This run uses the IHP SG13G2 PDK with a modified .lib file. The gates' delay, capacitance and power values were changed, so the results differ from those of the original IHP SG13G2. The other PDK files (.lef, .gds, wire RC) are unchanged.

<file path="src/rtl/fifo_bank_drain_pkg.sv">
// fifo_bank_drain_pkg
// Shared types and helpers for the FIFO bank drain stage and the bank itself.
// The flow_id_t/elem_t typedefs are sized for the default configuration
// (16 flows, 8-bit data). Modules built with other parameters declare local
// types of the same shape from their own parameters.
// Optional feature macro used by the drain stage: FIFO_BANK_DRAIN_STATS_EN.

package fifo_bank_drain_pkg;

    localparam int unsigned DefNumFlows  = 16;
    localparam int unsigned DefDataWidth = 8;

    // Flow-id width, shared with fifo_bank. One extra code point is kept so
    // that NUM_FLOWS itself is representable.
    function automatic int unsigned idx_width(input int unsigned num_flows);
        return $clog2(num_flows + 1);
    endfunction

    localparam int unsigned DefIdxWidth = idx_width(DefNumFlows);

    typedef logic [DefIdxWidth-1:0] flow_id_t;

    typedef struct packed {
        flow_id_t                flow_id;
        logic [DefDataWidth-1:0] data;
    } elem_t;

    // Per-cycle use of the shared pop/reinsert port.
    typedef enum logic [1:0] {
        ModeScan,
        ModeReinsert,
        ModeBlocked
    } mode_e;

endpackage

</file>
<file path="src/rtl/fifo_bank_drain_rr_ptr.sv">
// fifo_bank_drain_rr_ptr
// Round-robin flow pointer: counts 0..NUM_FLOWS-1 and wraps, advancing only
// when advance_i is set, holding otherwise.
// Ports:
//   clk        clock
//   reset      asynchronous active-high reset (pointer returns to 0)
//   advance_i  step the pointer this cycle
//   ptr_o      current pointer value

module fifo_bank_drain_rr_ptr #(
    parameter int unsigned NUM_FLOWS = 16,
    parameter int unsigned IDX_WIDTH = 5
) (
    input  logic                 clk,
    input  logic                 reset,
    input  logic                 advance_i,
    output logic [IDX_WIDTH-1:0] ptr_o
);

    localparam logic [IDX_WIDTH-1:0] LastIdx = IDX_WIDTH'(NUM_FLOWS - 1);

    logic [IDX_WIDTH-1:0] ptr_q, ptr_d;

    always_comb begin
        ptr_d = ptr_q;
        if (advance_i) begin
            ptr_d = (ptr_q == LastIdx) ? '0 : ptr_q + IDX_WIDTH'(1);
        end
    end

    always_ff @(posedge clk or posedge reset) begin
        if (reset) begin
            ptr_q <= '0;
        end else begin
            ptr_q <= ptr_d;
        end
    end

    assign ptr_o = ptr_q;

endmodule

</file>
<file path="src/rtl/fifo_bank_drain.sv">
// fifo_bank_drain
// Downstream scheduler stage for the per-flow FIFO bank. Scans flows
// round-robin through the bank's single pop port, hands each dequeued head to
// the PIFO on a registered valid/ready output, and writes PIFO evictions back
// into the bank through the reinsert path on the same port.
// Optional feature: define FIFO_BANK_DRAIN_STATS_EN to add saturating 32-bit
// dequeue/reinsert counters with a synchronous clear.
// Ports:
//   clk, reset                      clock, asynchronous active-high reset
//   o__pop_flow_id, o__pop          bank pop/reinsert flow and dequeue strobe
//   i__pop_valid, i__pop_data       bank head for o__pop_flow_id (same cycle)
//   o__reinsert_valid/_data         write evicted element back to the bank
//   i__bank_push_valid/_flow_id     snooped ingress push
//   i__flow_eligible                per-flow dequeue permission
//   o__out_valid/_flow_id/_data     element to PIFO; i__out_ready accepts
//   i__evict_valid/_flow_id/_data   element returned by PIFO; o__evict_ready
//   i__stat_clear, o__stat_*        statistics (FIFO_BANK_DRAIN_STATS_EN only)

module fifo_bank_drain
    import fifo_bank_drain_pkg::*;
#(
    parameter  int unsigned NUM_FLOWS  = 16,
    parameter  int unsigned DATA_WIDTH = 8,
    localparam int unsigned IDX_WIDTH  = idx_width(NUM_FLOWS)
) (
    input  logic                  clk,
    input  logic                  reset,
    output logic [IDX_WIDTH-1:0]  o__pop_flow_id,
    output logic                  o__pop,
    input  logic                  i__pop_valid,
    input  logic [DATA_WIDTH-1:0] i__pop_data,
    output logic                  o__reinsert_valid,
    output logic [DATA_WIDTH-1:0] o__reinsert_data,
    input  logic                  i__bank_push_valid,
    input  logic [IDX_WIDTH-1:0]  i__bank_push_flow_id,
    input  logic [NUM_FLOWS-1:0]  i__flow_eligible,
    output logic                  o__out_valid,
    output logic [IDX_WIDTH-1:0]  o__out_flow_id,
    output logic [DATA_WIDTH-1:0] o__out_data,
    input  logic                  i__out_ready,
    input  logic                  i__evict_valid,
    input  logic [IDX_WIDTH-1:0]  i__evict_flow_id,
    input  logic [DATA_WIDTH-1:0] i__evict_data,
    output logic                  o__evict_ready
`ifdef FIFO_BANK_DRAIN_STATS_EN
    ,
    input  logic                  i__stat_clear,
    output logic [31:0]           o__stat_dequeued,
    output logic [31:0]           o__stat_reinserted
`endif
);

    typedef logic [IDX_WIDTH-1:0] fid_t;

    typedef struct packed {
        fid_t                  flow_id;
        logic [DATA_WIDTH-1:0] data;
    } slot_t;

    slot_t out_q, out_d;
    logic  out_valid_q, out_valid_d;
    slot_t ev_q, ev_d;
    logic  ev_valid_q, ev_valid_d;

    fid_t  rr_ptr;
    mode_e mode;
    logic  push_collides;
    logic  head_eligible;
    logic  slot_free;
    logic  pop;

    // A same-flow ingress push wins the bank port, so the reinsert waits.
    always_comb begin
        push_collides = i__bank_push_valid && (i__bank_push_flow_id == ev_q.flow_id);
        if (!ev_valid_q) begin
            mode = ModeScan;
        end else if (push_collides) begin
            mode = ModeBlocked;
        end else begin
            mode = ModeReinsert;
        end
    end

    always_comb begin
        head_eligible = 1'b0;
        for (int unsigned f = 0; f < NUM_FLOWS; f++) begin
            if (rr_ptr == IDX_WIDTH'(f)) begin
                head_eligible = i__flow_eligible[f];
            end
        end
    end

    // Slot frees in the same cycle it drains, giving one element per cycle.
    assign slot_free = !out_valid_q || i__out_ready;
    assign pop       = (mode == ModeScan) && i__pop_valid && head_eligible && slot_free;

    fifo_bank_drain_rr_ptr #(
        .NUM_FLOWS (NUM_FLOWS),
        .IDX_WIDTH (IDX_WIDTH)
    ) u_rr_ptr (
        .clk       (clk),
        .reset     (reset),
        .advance_i (mode == ModeScan),
        .ptr_o     (rr_ptr)
    );

    always_comb begin
        out_d       = out_q;
        out_valid_d = out_valid_q;
        if (pop) begin
            out_valid_d  = 1'b1;
            out_d.flow_id = rr_ptr;
            out_d.data    = i__pop_data;
        end else if (slot_free) begin
            out_valid_d = 1'b0;
        end
    end

    // Capture and reinsert are mutually exclusive: capture needs an empty buffer.
    always_comb begin
        ev_d       = ev_q;
        ev_valid_d = ev_valid_q;
        if (i__evict_valid && !ev_valid_q) begin
            ev_valid_d   = 1'b1;
            ev_d.flow_id = i__evict_flow_id;
            ev_d.data    = i__evict_data;
        end else if (mode == ModeReinsert) begin
            ev_valid_d = 1'b0;
        end
    end

    always_ff @(posedge clk or posedge reset) begin
        if (reset) begin
            out_q       <= '0;
            out_valid_q <= 1'b0;
            ev_q        <= '0;
            ev_valid_q  <= 1'b0;
        end else begin
            out_q       <= out_d;
            out_valid_q <= out_valid_d;
            ev_q        <= ev_d;
            ev_valid_q  <= ev_valid_d;
        end
    end

    assign o__pop_flow_id    = (mode == ModeScan) ? rr_ptr : ev_q.flow_id;
    assign o__pop            = pop;
    assign o__reinsert_valid = (mode == ModeReinsert);
    assign o__reinsert_data  = ev_q.data;
    assign o__out_valid      = out_valid_q;
    assign o__out_flow_id    = out_q.flow_id;
    assign o__out_data       = out_q.data;
    assign o__evict_ready    = !ev_valid_q;

`ifdef FIFO_BANK_DRAIN_STATS_EN
    logic [31:0] stat_deq_q, stat_deq_d;
    logic [31:0] stat_rei_q, stat_rei_d;

    always_comb begin
        stat_deq_d = stat_deq_q;
        stat_rei_d = stat_rei_q;
        if (i__stat_clear) begin
            stat_deq_d = '0;
            stat_rei_d = '0;
        end else begin
            if (pop && (stat_deq_q != '1)) begin
                stat_deq_d = stat_deq_q + 32'd1;
            end
            if ((mode == ModeReinsert) && (stat_rei_q != '1)) begin
                stat_rei_d = stat_rei_q + 32'd1;
            end
        end
    end

    always_ff @(posedge clk or posedge reset) begin
        if (reset) begin
            stat_deq_q <= '0;
            stat_rei_q <= '0;
        end else begin
            stat_deq_q <= stat_deq_d;
            stat_rei_q <= stat_rei_d;
        end
    end

    assign o__stat_dequeued   = stat_deq_q;
    assign o__stat_reinserted = stat_rei_q;
`endif

endmodule

</file>
<file path="config.mk">
export PLATFORM = ihp-sg13g2
export DESIGN_NAME = fifo_bank_drain
export DESIGN_NICKNAME = d
export VERILOG_FILES = /design/src/rtl/fifo_bank_drain_pkg.sv /design/src/rtl/fifo_bank_drain_rr_ptr.sv /design/src/rtl/fifo_bank_drain.sv
export SDC_FILE = /design/constraint.sdc
export NUM_CORES = 1
export LEC_CHECK = 0
export ABC_AREA = 1
export BUFFER_PORTS_ARGS = -buffer_cell sg13g2_buf_2
export CAP_MARGIN = 25
export CORE_MARGIN = 24
export CORE_UTILIZATION = 39
export CTS_BUF_LIST = sg13g2_buf_8
export DETAILED_ROUTE_END_ITERATION = 16
export LIB_FILES = /design/modified/sg13g2_stdcell_typ_1p20V_25C.lib
export PLACE_DENSITY = 0.66
export SYNTH_ARGS = -nofsm -noshare
export SYNTH_HDL_FRONTEND = slang
export SYNTH_HIERARCHICAL = 1
export SYNTH_SLANG_ARGS = --single-unit
</file>
<file path="constraint.sdc">
create_clock -name clk -period 1.1 [get_ports clk]
set_input_delay 0.22 -clock clk [delete_from_list [all_inputs] [get_ports clk]]
set_output_delay 0.22 -clock clk [all_outputs]
set_load 0.02 [all_outputs]
</file>
<file path="ihp-sg13g2_excerpts/config.mk">
# Excerpt of ihp-sg13g2/config.mk
# The design's config.mk overrides what is set with ?=.
export DONT_USE_CELLS += \
sg13g2_lgcp_1 \
sg13g2_sighold \
sg13g2_slgcp_1 \
sg13g2_dfrbp_2
export CORE_MARGIN ?= 17.5
export PLACE_DENSITY ?= 0.65
export MIN_ROUTING_LAYER    ?= Metal2
export MAX_ROUTING_LAYER    ?= Metal5
</file>
<file path="ihp-sg13g2_excerpts/tech.lef">
# Excerpt of ihp-sg13g2/lef/sg13g2_tech.lef
LAYER Metal2
  TYPE ROUTING ;
  DIRECTION VERTICAL ;
  PITCH 0.48 ;
  WIDTH 0.20 ;
END Metal2
LAYER Metal3
  TYPE ROUTING ;
  DIRECTION HORIZONTAL ;
  PITCH 0.42 ;
  WIDTH 0.20 ;
END Metal3
LAYER Metal4
  TYPE ROUTING ;
  DIRECTION VERTICAL ;
  PITCH 0.48 ;
  WIDTH 0.20 ;
END Metal4
LAYER Metal5
  TYPE ROUTING ;
  DIRECTION HORIZONTAL ;
  PITCH 0.42 ;
  WIDTH 0.20 ;
END Metal5
# Excerpt of ihp-sg13g2/lef/sg13g2_stdcell.lef
SITE CoreSite
  CLASS CORE ;
  SIZE 0.48 BY 3.78 ;
END CoreSite
</file>
<file path="ihp-sg13g2_excerpts/setRC.tcl">
# Excerpt of ihp-sg13g2/setRC.tcl
# kohm/um and pF/um, for estimates until the routed wires are extracted.
set_layer_rc -layer Metal2 -resistance 2.53519E-03 -capacitance 1.69121E-04
set_layer_rc -layer Metal3 -resistance 1.54329E-03 -capacitance 1.82832E-04
set_layer_rc -layer Metal4 -resistance 6.31424E-04 -capacitance 1.66454E-04
set_layer_rc -layer Metal5 -resistance 6.84051E-04 -capacitance 8.57431E-05
set_wire_rc -signal -resistance 2.07259E-03 -capacitance 1.73072E-04
set_wire_rc -clock -resistance 2.48603E-03 -capacitance 1.44812E-04
</file>
<file path="ihp-sg13g2_excerpts/modified/cells.lib">
/* modified .lib (not the original values) */
/* An excerpt, not the whole library; the values are the modified ones that the flow read. It holds,
   for a selection of cell families, the type with the most instances after synthesis of run 1. Some
   cells of the worst setup path after synthesis of run 1 are included. Delay tables are given for
   some arcs of that path, cut to the rows and columns near its slews and loads. The other tables
   are samples, cut to their first index points. Other cells, attributes and tables are omitted. */
/* /design/modified/sg13g2_stdcell_typ_1p20V_25C.lib (modified) */
library (sg13g2_stdcell_typ_1p20V_25C) {
  delay_model : table_lookup;
  capacitive_load_unit (1,pf);
  leakage_power_unit : "1pW";
  time_unit : "1ns";
  voltage_unit : "1V";
  nom_voltage : 1.2;
  power_lut_template (POWER_7x7ds1) {
    variable_1 : input_transition_time;
    variable_2 : total_output_net_capacitance;
  }
  lu_table_template (TIMING_DELAY_7x7ds1) {
    variable_1 : input_net_transition;
    variable_2 : total_output_net_capacitance;
  }
  power_lut_template (passive_POWER_7x1ds1) {
    variable_1 : input_transition_time;
  }
  cell (sg13g2_a21oi_1) {
    area : 9.072;
    cell_leakage_power : 128.214;
    pin (Y) {
      direction : "output";
      function : "!((A1*A2)+B1)";
      timing () {
        related_pin : "A1";
        timing_sense : negative_unate;
        timing_type : combinational;
        cell_rise (TIMING_DELAY_7x7ds1) {
          index_1 ("0.0186, 0.0966, 0.174");
          index_2 ("0.001, 0.0234, 0.039");
          values ( \
            "0.0534776, 0.203721, 0.306359", \
            "0.0828185, 0.240725, 0.343846", \
            "0.0988797, 0.271835, 0.376268" \
          );
        }
      }
    }
    pin (A1) {
      direction : "input";
      capacitance : 0.00316462;
    }
    pin (A2) {
      direction : "input";
      capacitance : 0.00320196;
    }
    pin (B1) {
      direction : "input";
      capacitance : 0.0030222;
    }
  }
  cell (sg13g2_buf_1) {
    area : 7.2576;
    cell_leakage_power : 152.237;
    pin (X) {
      direction : "output";
      function : "A";
    }
    pin (A) {
      direction : "input";
      capacitance : 0.00176544;
    }
  }
  cell (sg13g2_buf_16) {
    area : 45.36;
    pin (X) {
      direction : "output";
      function : "A";
      timing () {
        related_pin : "A";
        timing_sense : positive_unate;
        timing_type : combinational;
        cell_rise (TIMING_DELAY_7x7ds1) {
          index_1 ("0.0966, 0.174");
          index_2 ("0.001, 0.3744, 0.624");
          values ( \
            "0.118885, 0.214346, 0.270185", \
            "0.149893, 0.247914, 0.303506" \
          );
        }
      }
    }
    pin (A) {
      direction : "input";
      capacitance : 0.0132989;
    }
  }
  cell (sg13g2_dfrbpq_1) {
    area : 48.9888;
    cell_leakage_power : 801.51;
    pin (Q) {
      direction : "output";
      function : "IQ";
      timing () {
        related_pin : "CLK";
        timing_sense : non_unate;
        timing_type : rising_edge;
        cell_rise (TIMING_DELAY_7x7ds1) {
          index_1 ("0.0186, 0.0966, 0.174");
          index_2 ("0.0234, 0.039");
          values ( \
            "0.194969, 0.233087", \
            "0.228538, 0.266758", \
            "0.25102, 0.28923" \
          );
        }
      }
    }
    pin (CLK) {
      direction : "input";
      capacitance : 0.00290816;
      internal_power () {
        rise_power (passive_POWER_7x1ds1) {
          index_1 ("0.0186, 0.0966");
          values ( \
            "0.0150236, 0.0144983" \
          );
        }
      }
    }
    pin (D) {
      direction : "input";
      capacitance : 0.0014906;
    }
    pin (RESET_B) {
      direction : "input";
      capacitance : 0.00534099;
    }
    ff (IQ,IQN) {
      clear : "RESET_B'";
      clocked_on : "CLK";
      next_state : "D";
    }
  }
  cell (sg13g2_inv_1) {
    area : 5.4432;
    cell_leakage_power : 125.376;
    pin (Y) {
      direction : "output";
      function : "!(A)";
      timing () {
        related_pin : "A";
        timing_sense : negative_unate;
        timing_type : combinational;
        cell_rise (TIMING_DELAY_7x7ds1) {
          index_1 ("0.0186, 0.0966");
          index_2 ("0.001, 0.0234");
          values ( \
            "0.0178913, 0.0738603", \
            "0.0346551, 0.11082" \
          );
        }
        cell_fall (TIMING_DELAY_7x7ds1) {
          index_1 ("0.0186, 0.0966");
          index_2 ("0.001, 0.0234");
          values ( \
            "0.0172989, 0.0627689", \
            "0.0345253, 0.102529" \
          );
        }
      }
    }
    pin (A) {
      direction : "input";
      capacitance : 0.00286745;
    }
  }
  cell (sg13g2_mux2_1) {
    area : 18.144;
    cell_leakage_power : 302.997;
    pin (X) {
      direction : "output";
      function : "(!S*A0)+(S*A1)";
      timing () {
        related_pin : "A0";
        timing_sense : positive_unate;
        timing_type : combinational;
        cell_rise (TIMING_DELAY_7x7ds1) {
          index_1 ("0.0186, 0.0966");
          index_2 ("0.001, 0.0234");
          values ( \
            "0.0762072, 0.144328", \
            "0.110464, 0.178905" \
          );
        }
      }
      internal_power () {
        related_pin : "S";
        rise_power (POWER_7x7ds1) {
          index_1 ("0.0186, 0.0966");
          index_2 ("0.001, 0.0234");
          values ( \
            "0.00934907, 0.00974109", \
            "0.00925499, 0.00962713" \
          );
        }
      }
    }
    pin (A0) {
      direction : "input";
      capacitance : 0.00305861;
    }
    pin (A1) {
      direction : "input";
      capacitance : 0.00317307;
    }
    pin (S) {
      direction : "input";
      capacitance : 0.00555534;
    }
  }
  cell (sg13g2_nand2_1) {
    area : 7.2576;
    pin (Y) {
      direction : "output";
      function : "!(A*B)";
      timing () {
        related_pin : "A";
        timing_sense : negative_unate;
        timing_type : combinational;
        cell_rise (TIMING_DELAY_7x7ds1) {
          index_1 ("0.0186, 0.0966, 0.174");
          index_2 ("0.001, 0.0234");
          values ( \
            "0.022718, 0.0868603", \
            "0.0437056, 0.129513", \
            "0.0541793, 0.163308" \
          );
        }
        cell_fall (TIMING_DELAY_7x7ds1) {
          index_1 ("0.0186, 0.0966");
          index_2 ("0.001, 0.0234, 0.039");
          values ( \
            "0.0301493, 0.124142, 0.187883", \
            "0.0529312, 0.165599, 0.230177" \
          );
        }
      }
    }
    pin (A) {
      direction : "input";
      capacitance : 0.00207787;
    }
    pin (B) {
      direction : "input";
      capacitance : 0.00214425;
    }
  }
  cell (sg13g2_nand2_2) {
    area : 10.8864;
    pin (Y) {
      direction : "output";
      function : "!(A*B)";
      timing () {
        related_pin : "A";
        timing_sense : negative_unate;
        timing_type : combinational;
        cell_rise (TIMING_DELAY_7x7ds1) {
          index_1 ("0.0186, 0.0966, 0.174");
          index_2 ("0.001, 0.0468");
          values ( \
            "0.0204448, 0.0866931", \
            "0.0389719, 0.129352", \
            "0.0479238, 0.162963" \
          );
        }
      }
    }
    pin (A) {
      direction : "input";
      capacitance : 0.00402597;
    }
    pin (B) {
      direction : "input";
      capacitance : 0.00411345;
    }
  }
  cell (sg13g2_nand3_1) {
    area : 9.072;
    cell_leakage_power : 110.725;
    pin (Y) {
      direction : "output";
      function : "!(A*B*C)";
      internal_power () {
        related_pin : "C";
        rise_power (POWER_7x7ds1) {
          index_1 ("0.0186, 0.0966");
          index_2 ("0.001, 0.0234");
          values ( \
            "0.00393495, 0.00395489", \
            "0.00357972, 0.00377637" \
          );
        }
      }
    }
    pin (A) {
      direction : "input";
      capacitance : 0.00207343;
    }
    pin (B) {
      direction : "input";
      capacitance : 0.00216683;
    }
    pin (C) {
      direction : "input";
      capacitance : 0.002145;
    }
  }
  cell (sg13g2_nor2_1) {
    area : 7.2576;
    cell_leakage_power : 89.5574;
    pin (Y) {
      direction : "output";
      function : "!(A+B)";
      timing () {
        related_pin : "A";
        timing_sense : negative_unate;
        timing_type : combinational;
        cell_rise (TIMING_DELAY_7x7ds1) {
          index_1 ("0.0186, 0.0966, 0.174");
          index_2 ("0.001, 0.0234");
          values ( \
            "0.0545323, 0.224792", \
            "0.0852938, 0.265252", \
            "0.102008, 0.300555" \
          );
        }
      }
    }
    pin (A) {
      direction : "input";
      capacitance : 0.00237173;
    }
    pin (B) {
      direction : "input";
      capacitance : 0.00227687;
    }
  }
  cell (sg13g2_o21ai_1) {
    area : 9.072;
    cell_leakage_power : 139.304;
    pin (Y) {
      direction : "output";
      function : "!((A1+A2)*B1)";
      timing () {
        related_pin : "A1";
        timing_sense : negative_unate;
        timing_type : combinational;
        cell_rise (TIMING_DELAY_7x7ds1) {
          index_1 ("0.0186, 0.0966");
          index_2 ("0.001, 0.0234, 0.039");
          values ( \
            "0.0681783, 0.2281, 0.337604", \
            "0.0972553, 0.261153, 0.370945" \
          );
        }
      }
    }
    pin (A1) {
      direction : "input";
      capacitance : 0.00323669;
    }
    pin (A2) {
      direction : "input";
      capacitance : 0.00320698;
    }
    pin (B1) {
      direction : "input";
      capacitance : 0.00308124;
    }
  }
  cell (sg13g2_xnor2_1) {
    area : 14.5152;
    cell_leakage_power : 208.401;
    pin (Y) {
      direction : "output";
      function : "!(A^B)";
      timing () {
        related_pin : "A";
        timing_sense : non_unate;
        timing_type : combinational;
        cell_rise (TIMING_DELAY_7x7ds1) {
          index_1 ("0.0186, 0.0966, 0.174");
          index_2 ("0.001, 0.0234");
          values ( \
            "0.0614676, 0.210649", \
            "0.0925897, 0.246999", \
            "0.111923, 0.278395" \
          );
        }
      }
    }
    pin (A) {
      direction : "input";
      capacitance : 0.00404769;
    }
    pin (B) {
      direction : "input";
      capacitance : 0.00366358;
    }
  }
}
</file>
The following results are with the modified .lib, not the original.
After elaboration in Yosys (flattened, before gate mapping)
Cells that the tools add are included.
{"block": "word_totals", "mem_bits_ro": 0, "reg_bits": 33, "latch_bits": 0, "wordCells": 61, "mem_count": 0, "out_inout_bits": 30, "mem_bits_rw": 0}
{"block": "classes", "div_mod_pow": 0, "n_addsub": 1, "n_lt_le_gt_ge": 0, "bitwise_logic": 0, "reduce_logical": 12, "mul": 0, "eq_ne": 17, "n_mux": 24, "shift": 0}
{"cell": "$eq 5x4->1 const B", "count": 8}
{"cell": "$eq 5x3->1 const B", "count": 4}
{"cell": "$mux 1", "count": 20}
{"cell": "$eq 5x2->1 const B", "count": 2}
{"cell": "$mux 5", "count": 2}
{"cell": "$add 5x1->5 const B", "count": 1}
{"cell": "$eq 5x1->1 const B", "count": 1}
{"cell": "$eq 5x5->1", "count": 1}
{"cell": "$logic_and 1x1->1", "count": 5}
{"cell": "$logic_not 5->1", "count": 1}
{"cell": "$mux 2", "count": 2}
{"cell": "$reduce_bool 2->1", "count": 2}
{"cell": "$eq 2x1->1 const B", "count": 1}
{"cell": "$logic_not 1->1", "count": 2}
{"cell": "$logic_not 2->1", "count": 1}
{"cell": "$logic_or 1x1->1", "count": 1}

Logic depth before layout (Yosys ltp)
Gate-level depths: netlist of run 1.
{"block": "depth", "depth_word": 20, "depth_mapped": 14}

Modules after synthesis
The synthesis of run 1 kept the hierarchy.
{"module": "fifo_bank_drain", "cells_per_inst": 181, "area_per_inst_um2": 2883.1, "seq_area_each_um2": 1371.7, "n_inst": 1}
{"module": "fifo_bank_drain_rr_ptr", "cells_per_inst": 26, "area_per_inst_um2": 417.3, "seq_area_each_um2": 244.9, "n_inst": 1}

Worst setup path before layout of run 1
OpenSTA, ideal clock, no wires.
{"block": "synth_timing", "kind": "flip-flop to output port", "startpoint": "register u_rr_ptr.ptr_q[0] (netlist: u_rr_ptr/ptr_o[0])", "endpoint": "output port o__pop", "path_stages_with_launch": 13, "slack_ns": 0.082, "arrival_ns": 0.798, "required_ns": 0.880, "path_cell_list": "dfrbpq_1 buf_16 nand2_2 inv_1 nand2_1 nand2_1 inv_1 nand2_1 nand2_1 nand2_1 nand2_2 nand2_2 buf_8"}
{"block": "synth_via", "elab_chain_cells": 19}
{"element": "start: declaration", "line": "fifo_bank_drain_rr_ptr.sv:22", "source": "logic [IDX_WIDTH-1:0] ptr_q, ptr_d;"}
{"element": "start signal: assignment", "line": "fifo_bank_drain_rr_ptr.sv:35", "source": "ptr_q <= ptr_d;"}
{"element": "$logic_not 5->1", "line": "fifo_bank_drain.sv:87", "source": "if (rr_ptr == IDX_WIDTH'(f)) begin"}
{"element": "$mux 1 (15 in series)", "line": "fifo_bank_drain.sv:87"}
{"element": "$mux 1 *", "line": "fifo_bank_drain.sv:87"}
{"element": "$logic_and 1x1->1 * (2 in series)", "line": "fifo_bank_drain.sv:95", "source": "assign pop = (mode == ModeScan) && i__pop_valid && head_eligible && slot_free;"}
{"element": "end: declaration", "line": "fifo_bank_drain.sv:29", "source": "output logic o__pop,"}
Every way passes the cells marked *; elsewhere a longest branch is shown, timed or not.

Worst setup path after layout of run 1
{"block": "layout_timing", "startpoint": "register u_rr_ptr.ptr_q[1] (netlist: u_rr_ptr/ptr_o[1])", "endpoint": "output port o__pop"}
Same word-level chain as after synthesis.

The excerpt's cells in the synthesized netlist of run 1
{"lib_cell": "dfrbpq_1", "count": 33, "total_area_um2": 1616.6}
{"lib_cell": "nand3_1", "count": 32, "total_area_um2": 290.3}
{"lib_cell": "nand2_1", "count": 29, "total_area_um2": 210.5}
{"lib_cell": "inv_1", "count": 29, "total_area_um2": 157.9}
{"lib_cell": "nand2_2", "count": 24, "total_area_um2": 261.3}
{"lib_cell": "mux2_1", "count": 11, "total_area_um2": 199.6}
{"lib_cell": "buf_1", "count": 9, "total_area_um2": 65.3}
{"lib_cell": "o21ai_1", "count": 8, "total_area_um2": 72.6}
{"lib_cell": "a21oi_1", "count": 3, "total_area_um2": 27.2}
{"lib_cell": "nor2_1", "count": 3, "total_area_um2": 21.8}
{"lib_cell": "buf_16", "count": 2, "total_area_um2": 90.7}
{"lib_cell": "xnor2_1", "count": 2, "total_area_um2": 29.0}
{"lib_cell": "other types (9)", "count": 22, "total_area_um2": 257.6}
{"lib_cell": "total", "count": 207, "total_area_um2": 3300.4}

Worst setup path after synthesis of run 1, arc by arc
OpenSTA, ideal clock, no wires.
{"block": "synth_path_start", "kind": "flip-flop to output port", "launch_clk_at_ns": 0.0000}
{"lib_cell": "dfrbpq_1", "arc": "CLK to Q", "edges": "rise to rise", "in_slew_ns": 0.0000, "fanout": 5, "load_cap_pF": 0.0260, "arc_delay_ns": 0.1933, "t_out_ns": 0.1933}
{"lib_cell": "buf_16", "arc": "A to X", "edges": "rise to rise", "in_slew_ns": 0.0999, "fanout": 9, "load_cap_pF": 0.0444, "arc_delay_ns": 0.1313, "t_out_ns": 0.3247}
{"lib_cell": "nand2_2", "arc": "A to Y", "edges": "rise to fall", "in_slew_ns": 0.0363, "fanout": 2, "load_cap_pF": 0.0058, "arc_delay_ns": 0.0436, "t_out_ns": 0.3683}
{"lib_cell": "inv_1", "arc": "A to Y", "edges": "fall to rise", "in_slew_ns": 0.0333, "fanout": 1, "load_cap_pF": 0.0021, "arc_delay_ns": 0.0240, "t_out_ns": 0.3923}
{"lib_cell": "nand2_1", "arc": "A to Y", "edges": "rise to fall", "in_slew_ns": 0.0175, "fanout": 1, "load_cap_pF": 0.0020, "arc_delay_ns": 0.0342, "t_out_ns": 0.4265}
{"lib_cell": "nand2_1", "arc": "A to Y", "edges": "fall to rise", "in_slew_ns": 0.0252, "fanout": 1, "load_cap_pF": 0.0029, "arc_delay_ns": 0.0301, "t_out_ns": 0.4566}
{"lib_cell": "inv_1", "arc": "A to Y", "edges": "rise to fall", "in_slew_ns": 0.0301, "fanout": 1, "load_cap_pF": 0.0020, "arc_delay_ns": 0.0221, "t_out_ns": 0.4788}
{"lib_cell": "nand2_1", "arc": "A to Y", "edges": "fall to rise", "in_slew_ns": 0.0135, "fanout": 1, "load_cap_pF": 0.0021, "arc_delay_ns": 0.0245, "t_out_ns": 0.5032}
{"lib_cell": "nand2_1", "arc": "A to Y", "edges": "rise to fall", "in_slew_ns": 0.0209, "fanout": 1, "load_cap_pF": 0.0020, "arc_delay_ns": 0.0353, "t_out_ns": 0.5385}
{"lib_cell": "nand2_1", "arc": "A to Y", "edges": "fall to rise", "in_slew_ns": 0.0293, "fanout": 1, "load_cap_pF": 0.0041, "arc_delay_ns": 0.0349, "t_out_ns": 0.5734}
{"lib_cell": "nand2_2", "arc": "A to Y", "edges": "rise to fall", "in_slew_ns": 0.0317, "fanout": 4, "load_cap_pF": 0.0109, "arc_delay_ns": 0.0537, "t_out_ns": 0.6271}
{"lib_cell": "nand2_2", "arc": "A to Y", "edges": "fall to rise", "in_slew_ns": 0.0464, "fanout": 4, "load_cap_pF": 0.0139, "arc_delay_ns": 0.0482, "t_out_ns": 0.6753}
{"lib_cell": "buf_8", "arc": "A to X", "edges": "rise to rise", "in_slew_ns": 0.0581, "fanout": 10, "load_cap_pF": 0.0568, "arc_delay_ns": 0.1232, "t_out_ns": 0.7985}
{"block": "synth_path_end", "arrival_ns": 0.7985, "required_ns": 0.8800, "slack_ns": 0.0815}

The following results are with the modified .lib, not the original.
==> results of run 1 <==
==> per-stage QoR <==
step	instances	total power [µW]
after global routing	323	7680
after CTS	319	7180
final	323	7290
after floorplan	207	5240
after detailed placement	300	5900
after global placement	300	5850
==> kinds of logic (layout without fill, tap and decap cells) <==
logic type | after synthesis | in the layout | share of synthesized area
compound gates | 11 | 11 | 0.0302
xor+xnor | 4 | 4 | 0.0176
buf+inv | 48 | 164 | 0.129
flops | 33 | 33 | 0.490
mux | 11 | 11 | 0.0605
simple gates | 100 | 100 | 0.273
==> registers in the layout, indices dropped and copies added, names as in the netlist <==
signal            cells
u_rr_ptr/ptr_o        5
o__out_data           8
o__reinsert_data      8
ev_q                  5
ev_valid_q            1
o__out_valid          1
o__out_flow_id        5
==> repair_timing <==
item	CTS	global route
resized for setup	15	16
setup buffers	3	5
endpoints found under the setup margin	17	20
pin swaps	7	4
gates cloned	0	0
==> worst min-delay path: stages <==
cell and delay, ns:
buf_2 0.07, nand2_2 0.03, nand2_2 0.03
==> final cells by class <==
type / instances / area, µm²
Timing Repair Buffer: 115 / 1140
Inverter: 33 / 212
Clock inverter: 7 / 38.1
Fill cell: 480 / 3460
Multi-Input combinational cell: 126 / 1280
Clock buffer: 9 / 212
Sequential cell: 33 / 1620
==> cells in the mapped netlist, drive strengths merged <==
library cell and instances:
nor2 4, xor2 2, nand3 32, xnor2 2, a21oi 3, nand4 3
nand2b 8, mux2 11, nand2 53, buf 15, o21ai 8, dfrbpq 33
inv 33
==> per-layer routing <==
metal	share of wire	wire, µm
Metal4	0.0099	76
Metal3	0.44	3340
Metal5	0	0
Metal2	0.55	4230
==> report_power, final <==
part           switching (µW)  total [µW]  internal (µW)
registers                 244        3500           3260
clock network             340        1020            682
logic                    1190        2770           1580
==> path summary, 6_finish.rpt <==
| kind | start | cells after the start | endpoint |
|---|---|---|---|
| max in group asynchronous | reset | 3 | o__out_flow_id[0] |
| min in group asynchronous | reset | 2 | ev_q[9] |
| worst min register to register | o__out_flow_id[4] | 2 | o__out_flow_id[4] |
| worst max register to register | u_rr_ptr/ptr_o[1] | 12 | o__out_flow_id[4] |
| worst min-delay path | i__pop_data[2] | 3 | o__out_data[2] |
| worst max-delay path | u_rr_ptr/ptr_o[1] | 8 | o__pop |
==> flow_summary.yaml, run 1 <==
route:
  post-route-drc-count: 0
  first_iter_violations: 93
  wl_per_cell_um: 23.7
  ant_nets: 0
  finalWirelength_um: 7650
  vias: 1584
  firstDrtPassIters: 4
  viasPerCell: 4.90
synthesis:
  synth_area_um2: 3300
  yosysTopAreaCellShare: 0.490
  synth-seq-area-share: 0.490
  synthDistinctLibCells: 21
  synthTopCellsByArea: "dfrbpq_1 (49%), nand3_1 (8.8%), nand2_2 (7.9%), nand2_1 (6.4%), mux2_1 (6.0%)"
  synthCells: 207
  yosysTopAreaCell: "dfrbpq_1"
  synth_seq_cells: 33
  syn_nets: 255
  syn_avg_cell_area_um2: 15.9
  yosysWarnings: 4
clock_tree:
  cts_tree: "done"
  numClockSinks: 33
  clk_latency_ns: 0.21
  cts-buffers-inserted: 9
  htreeDepth: 3
  clockBufferDepth: 2
  ctsHoldBuffers: 0
  cts_root_buffer: "buf_8"
  clkTransAtPathRegs_ns: 0.03
final_layout:
  layout_common_cells: "buf_2 (78), inv_1 (34), nand3_1 (32)"
  syn2layout_area_growth_pct: 36.7
  n_antenna_cell: 0
  drive_gt1_frac: 0.424
  finish.instance_area_um2: 4510
  nets: 366
  post-route-util: 0.566
  layout_commonest_cell: "buf_2"
setup_path:
  critPathRequiredTime_ns: 0.88
  cp_max_fo: 6
  crit_arrival_ns: 0.98
  end_kind: "output port"
  worstPathBufferInverterCount: 3
  cpMaxStageDelayCell: "dfrbpq_2"
  cpPeakStageDelay_ns: 0.22
  startpoint_type: "register"
  path_cells: "buf_8 -> nand3_1 -> nand2_1 -> inv_1 -> nand3_1 -> nand3_1 -> nand2_2 -> buf_8"
  crit_path_frequent_cell: "nand3_1"
  crit_family: "simple AND/OR/NAND/NOR gates"
  crit_type: "reg2out"
  rrSetupSlack_ns: -0.07
place:
  numPortBuffers: 77
  placed_area_um2: 4010
  routabilityCongestion: 0.536
  preCtsSetupSlack_ns: -0.100
  hpwl_um: 6220
timing:
  slew_viol_final: 0
  period_share: 1.09
  tns_ns: -0.773
  drv_fanout: 0
  worst_pin_slew_ns: 0.259
  skew_ns: 0.00218
  layout_min_cycle_time_ns: 1.20
  holdWs_ns: 0.174
  grt_setup_unrepaired: "yes"
  max_freq_ghz: 0.831
  worst_slew_margin_rel: 0.897
  setup_ws_ns: -0.104
  final_hold_viol_count: 0
  setup_viol: 14
global_routing:
  grt_max_degree: 9
  use_metal4: 0
  track_usage: 0.0532
  grt_busiest_layer: "Metal2"
  metal2_usage: 0.134
  antenna_found_initial: 0
  grt_util_metal3: 0.0843
  overflow: 0
  grt_pass1_wl_um: 11100
  grt_pass1_vias: 1711
floorplan:
  core_um2: 7970
  die_w_um: 140
  fp-row-count: 23
  die_area_um2: 19600
  n_tap_cell: 0
  pin_count: 78
  start_util: 0.414
  die_y_um: 140
run:
  maxCapViolCount: 0
hold_path:
  hold_class: "in2reg"
run_status:
  violations: "setup timing"
  status: "complete, but fails checks"
power_and_ir_drop:
  p_leak_uw: 0.368
  ir_worst_vdd_mv: 19.8
  power_density_nw_per_um2: 1620
Note: power is estimated with default switching activity, not from simulation.
==> inputs of run 2 (changes only) <==
--- a/config.mk
+++ b/config.mk
@@ -6,14 +6,14 @@
 export NUM_CORES = 1
 export LEC_CHECK = 0
 export ABC_AREA = 1
-export BUFFER_PORTS_ARGS = -buffer_cell sg13g2_buf_2
 export CAP_MARGIN = 25
 export CORE_MARGIN = 24
 export CORE_UTILIZATION = 39
 export CTS_BUF_LIST = sg13g2_buf_8
 export DETAILED_ROUTE_END_ITERATION = 16
+export DONT_BUFFER_PORTS = 1
 export LIB_FILES = /design/modified/sg13g2_stdcell_typ_1p20V_25C.lib
-export PLACE_DENSITY = 0.66
+export PLACE_DENSITY_LB_ADDON = 0.15
 export SYNTH_ARGS = -nofsm -noshare
 export SYNTH_HDL_FRONTEND = slang
 export SYNTH_HIERARCHICAL = 1
The following results are with the modified .lib, not the original.
==> run 2 against run 1 <==
Net effect:
- final area down 10%
- utilization down 5.8 points
- global-route usage increased by 0.13 points
- combinational power decreased by 13%
- the flow still finishes with violations (setup timing)
- critical path type unchanged
- non-clock buffer count decreased by 64
- largest cell class unchanged
==> flow_summary.yaml, run 2 (same netlist as run 1, synthesis figures left out) <==
run_status:
  status: "complete, but fails checks"
  violations: "setup timing"
floorplan:
  die_area_um2: 19600
  pin_count: 78
  fp-row-count: 23
  die_w_um: 140
  core_um2: 7970
  start_util: 0.414
  die_y_um: 140
  n_tap_cell: 0
hold_path:
  worstHoldStart: "i__pop_data[2]"
  hold_class: "in2reg"
  hold_depth: 2
final_layout:
  fillers: 473
  seqCellArea_um2: 1630
  layout_common_cells: "nand2_2 (33), nand3_1 (32), inv_1 (31)"
  multi_input_area_um2: 1300
  layout_commonest_cell: "nand2_2"
  drive_gt1_frac: 0.309
  nets: 302
  syn2layout_area_growth_pct: 22.8
  n_antenna_cell: 0
global_routing:
  grt_max_degree: 9
  antenna_found_initial: 0
  grt_pass1_vias: 1513
  grt_pass1_wl_um: 11200
  overflow: 0
  track_usage: 0.0546
setup_path:
  worstPathBufferInverterCount: 4
  crit_path_frequent_cell: "nand2_2"
  worst-path-stages: 10
  path_cells: "buf_8 -> inv_8 -> buf_1 -> nand3_1 -> nand3_1 -> nand2_1 -> nand2_2 -> nand2_2 -> nand2_2 -> buf_8"
  cp_max_fo: 8
  crit_start: "u_rr_ptr/ptr_o[1]"
  cpPeakStageDelay_ns: 0.18
  crit_type: "reg2out"
  critPathRequiredTime_ns: 0.88
  cpMaxStageDelayCell: "dfrbpq_2"
  crit_arrival_ns: 1.04
  crit_family: "simple AND/OR/NAND/NOR gates"
  end_kind: "output port"
  r2r-start: "u_rr_ptr/ptr_o[1]"
  startpoint_type: "register"
  worst-r2r-cell-count: 12
clock_tree:
  clkTransAtPathRegs_ns: 0.04
  cts_root_buffer: "buf_8"
  numClockSinks: 33
  clk_latency_ns: 0.21
  htreeDepth: 3
  cts_tree: "done"
  cts-buffers-inserted: 9
  clockBufferDepth: 2
power_and_ir_drop:
  p_clk_frac: 0.142
  power_uw: 7190
  power_density_nw_per_um2: 1770
  p_switching_uw: 1780
  comb_power_share: 0.336
  ir_worst_vdd_mv: 10.4
  p_int_uw: 5400
  p_leak_uw: 0.414
  seqPwrFrac: 0.522
  p_sw_frac: 0.248
place:
  hpwl_um: 6140
  numPortBuffers: 0
  routabilityCongestion: 0.547
timing:
  max_freq_ghz: 0.797
  period_share: 1.14
  layout_min_cycle_time_ns: 1.26
  worst_pin_slew_ns: 0.295
  holdWs_ns: 0.0972
  setup_ws_ns: -0.155
  grt_setup_unrepaired: "yes"
  drv_fanout: 0
  worst_slew_margin_rel: 0.882
  setup_viol: 16
  final_hold_viol_count: 0
  skew_ns: 0.00268
  slew_viol_final: 0
route:
  post-route-drc-count: 0
  viasPerCell: 5.68
  vias: 1471
  first_iter_violations: 62
  firstDrtPassIters: 6
  ant_nets: 0
  wl_per_cell_um: 29.6
  finalWirelength_um: 7670
run:
  maxCapViolCount: 0
-- run 2: cell types whose count changed in the layout (fill, tap and decap cells not counted), sizes merged --
| cell | before | now |
|---|---|---|
| buf | 124 | 60 |
-- run 2: power by group through the flow --
stage / Clock [µW] / Sequential [µW] / Combinational (µW)
2_1_floorplan: 0 / 3540 / 1700
3_3_place_gp: 0 / 3760 / 1790
3_5_place_dp: 0 / 3760 / 1810
4_1_cts: 1040 / 3770 / 2200
5_1_grt: 1100 / 3820 / 2620
6_report: 1020 / 3750 / 2410
-- run 2: final timing paths --
check	endpoint	slack, ns
max	o__pop	-0.16
min	o__out_data[2]	0.1
max reg2reg	o__out_data[4]	-0.13
min reg2reg	u_rr_ptr/ptr_o[4]	0.25
max in group asynchronous	o__out_data[1]	0.54
min in group asynchronous	ev_valid_q	0.23
-- run 2: metrics by stage --
step,setup WS [ns],TNS (ns),cell area (µm²),std cells,utilization
global route,-0.252,-3.10,4050,259,0.508
finish,-0.155,-1.66,4050,259,0.508
detailed placement,-0.0933,-1.13,3370,230,0.423
floorplan,0.0815,0,3300,207,-
global placement,-0.0430,-0.385,3370,230,0.423
CTS,-0.165,-1.55,3860,252,0.485
-- run 2: layout make-up --
| class | count | area share |
|---|---|---|
| clock buffers | 9 | 0.0524 |
| inverters | 33 | 0.0546 |
| multi-input cells | 126 | 0.321 |
| flip-flops and latches | 33 | 0.401 |
| clock inverters | 7 | 0.00940 |
| repair buffers | 51 | 0.162 |
-- run 2: layer usage --
metal | vias up | routed length (µm) | GRT usage
Metal1 | 771 | - | -
Metal2 | 675 | 4370 | 0.146
Metal3 | 25 | 3200 | 0.0804
Metal4 | 0 | 94 | 0
Metal5 | - | 0 | 0
-- run 2: what timing repair did --
item                                    in CTS  in global routing
setup buffers                                7                  7
hold buffers                                 0                  0
endpoints found under the setup margin      21                 21
pin swaps                                    3                 18
resized for setup                           30                 24
==> inputs of run 3 (changes only) <==
--- a/config.mk
+++ b/config.mk
@@ -13,7 +13,9 @@
 export DETAILED_ROUTE_END_ITERATION = 16
 export DONT_BUFFER_PORTS = 1
 export LIB_FILES = /design/modified/sg13g2_stdcell_typ_1p20V_25C.lib
+export MAX_ROUTING_LAYER = Metal4
 export PLACE_DENSITY_LB_ADDON = 0.15
+export SKIP_LAST_GASP = 1
 export SYNTH_ARGS = -nofsm -noshare
 export SYNTH_HDL_FRONTEND = slang
 export SYNTH_HIERARCHICAL = 1
The following results are with the modified .lib, not the original.
==> run 3 against run 2 <==
Net effect:
- the flow still finishes with violations (setup timing)
- final area decreased by 0.54%
- largest cell class unchanged
- via count decreased by 0.48%
- non-clock buffer count unchanged
- sequential power about the same
- critical path depth decreased by 1
- largest power group unchanged
- sequential share of layout area is 0.22 points higher
- global-route usage grew 2.1 points
- die area stayed put
- power is 0.51% lower
==> flow_summary.yaml, run 3 (same netlist as run 1, synthesis figures left out) <==
global_routing:
  track_usage: 0.0758
  overflow: 0
  grt_pass1_wl_um: 11200
  grt_max_degree: 9
  grt_pass1_vias: 1515
  antenna_found_initial: 0
route:
  post-route-drc-count: 0
  vias: 1464
  wl_per_cell_um: 29.5
  first_iter_violations: 61
  routed.top_layer: "Metal4"
  ant_nets: 0
  viasPerCell: 5.65
  firstDrtPassIters: 4
  dr_wl_metal3_um: 3180
  route.metal4.wl_um: 74
  wirelength_metal2_um: 4400
  finalWirelength_um: 7650
setup_path:
  startpoint_type: "register"
  worst-r2r-cell-count: 12
  critPathRequiredTime_ns: 0.88
  worst-path-stages: 9
  crit_arrival_ns: 1.04
  path_cells: "buf_8 -> inv_8 -> nand3_1 -> nand3_1 -> inv_1 -> nand2b_1 -> nand3_1 -> nand2_2 -> buf_8"
  crit_type: "reg2out"
  crit_start: "u_rr_ptr/ptr_o[1]"
  rr_endpoint: "o__out_data[6]"
  cpMaxStageDelayCell: "dfrbpq_2"
  crit_end: "o__pop"
  cp_max_fo: 8
  crit_family: "simple AND/OR/NAND/NOR gates"
  rrSetupSlack_ns: -0.14
  crit_path_frequent_cell: "nand3_1"
  end_kind: "output port"
  worstPathBufferInverterCount: 4
  r2r-start: "u_rr_ptr/ptr_o[1]"
  cpPeakStageDelay_ns: 0.17
final_layout:
  n_antenna_cell: 0
  syn2layout_area_growth_pct: 22.1
  nets: 302
  layout_common_cells: "nand2_2 (33), nand3_1 (32), inv_1 (31)"
  final_cells: 259
  finish.instance_area_um2: 4030
  drive_gt1_frac: 0.309
  layout_commonest_cell: "nand2_2"
clock_tree:
  clkTransAtPathRegs_ns: 0.04
  clockBufferDepth: 2
  cts-buffers-inserted: 9
  cts_root_buffer: "buf_8"
  ctsHoldBuffers: 0
  clk_latency_ns: 0.21
  htreeDepth: 3
  numClockSinks: 33
  cts_tree: "done"
timing:
  worst_pin_slew_ns: 0.293
  holdWs_ns: 0.0967
  period_share: 1.14
  grt_setup_unrepaired: "yes"
  tns_ns: -1.72
  drv_fanout: 0
  skew_ns: 0.00268
  layout_min_cycle_time_ns: 1.26
  setup_ws_ns: -0.156
  slew_viol_final: 0
  worst_slew_margin_rel: 0.883
  final_hold_viol_count: 0
  max_freq_ghz: 0.796
  setup_viol: 15
power_and_ir_drop:
  p_int_uw: 5370
  p_switching_uw: 1780
  power_density_nw_per_um2: 1770
  seqPwrFrac: 0.525
  p_leak_uw: 0.416
  p_sw_frac: 0.249
  ir_worst_vdd_mv: 10.5
  power_uw: 7150
  p_clk_frac: 0.144
  comb_power_share: 0.332
floorplan:
  die_area_um2: 19600
  n_tap_cell: 0
  pin_count: 78
  die_w_um: 140
  fp-row-count: 23
  die_y_um: 140
  start_util: 0.414
  core_um2: 7970
place:
  hpwl_um: 6140
  numPortBuffers: 0
  placed_area_um2: 3370
  dpl.cell_count: 230
  routabilityCongestion: 0.682
hold_path:
  hold_class: "in2reg"
run:
  maxCapViolCount: 0
run_status:
  violations: "setup timing"
  status: "complete, but fails checks"
==> run 3: power by group through the flow <==
stage               clock network [µW]  logic (µW)  registers, µW
global placement                     0        1790           3760
detailed placement                   0        1810           3760
floorplan                            0        1700           3540
global route                      1100        2580           3820
finish                            1030        2370           3750
CTS                               1040        2200           3760
==> run 3: worst min-delay path by stage <==
| stage | cells after the start | end | slack, ns | start |
|---|---|---|---|---|
| 2_1_floorplan | 2 | u_rr_ptr/ptr_o[4] | 0.23 | u_rr_ptr/ptr_o[4] |
| 3_3_place_gp | 2 | u_rr_ptr/ptr_o[4] | 0.24 | u_rr_ptr/ptr_o[4] |
| 3_5_place_dp | 2 | u_rr_ptr/ptr_o[4] | 0.24 | u_rr_ptr/ptr_o[4] |
| 4_1_cts | 2 | o__out_data[4] | 0.08 | i__pop_data[4] |
| 5_1_grt | 2 | o__out_data[2] | 0.08 | i__pop_data[2] |
| 6_report | 2 | o__out_data[7] | 0.1 | i__pop_data[7] |
==> run 3: cell type report <==
type | count | area, µm²
Fill cell | 473 | 3940
Timing Repair Buffer | 51 | 633
Sequential cell | 33 | 1630
Multi-Input combinational cell | 126 | 1300
Clock buffer | 9 | 212
Inverter | 33 | 221
Clock inverter | 7 | 38.1
==> run 3: per-layer routing <==
metal / track usage / vias to the layer above
Metal1: - / 771
Metal2: 0.146 / 668
Metal3: 0.0800 / 25
Metal4: 0 / 0
Metal5: - / -
==> run 3: what timing repair did <==
action | CTS | global route
pin swaps | 3 | 14
setup buffers | 7 | 7
gates resized for setup | 29 | 24
setup endpoints to repair | 21 | 21
==> run 3: metrics by stage <==
step	setup WS (ns)	utilization
finish	-0.156	0.506
global route	-0.249	0.506
CTS	-0.165	0.484
detailed placement	-0.0933	0.423
global placement	-0.0430	0.423
floorplan	0.0815	-
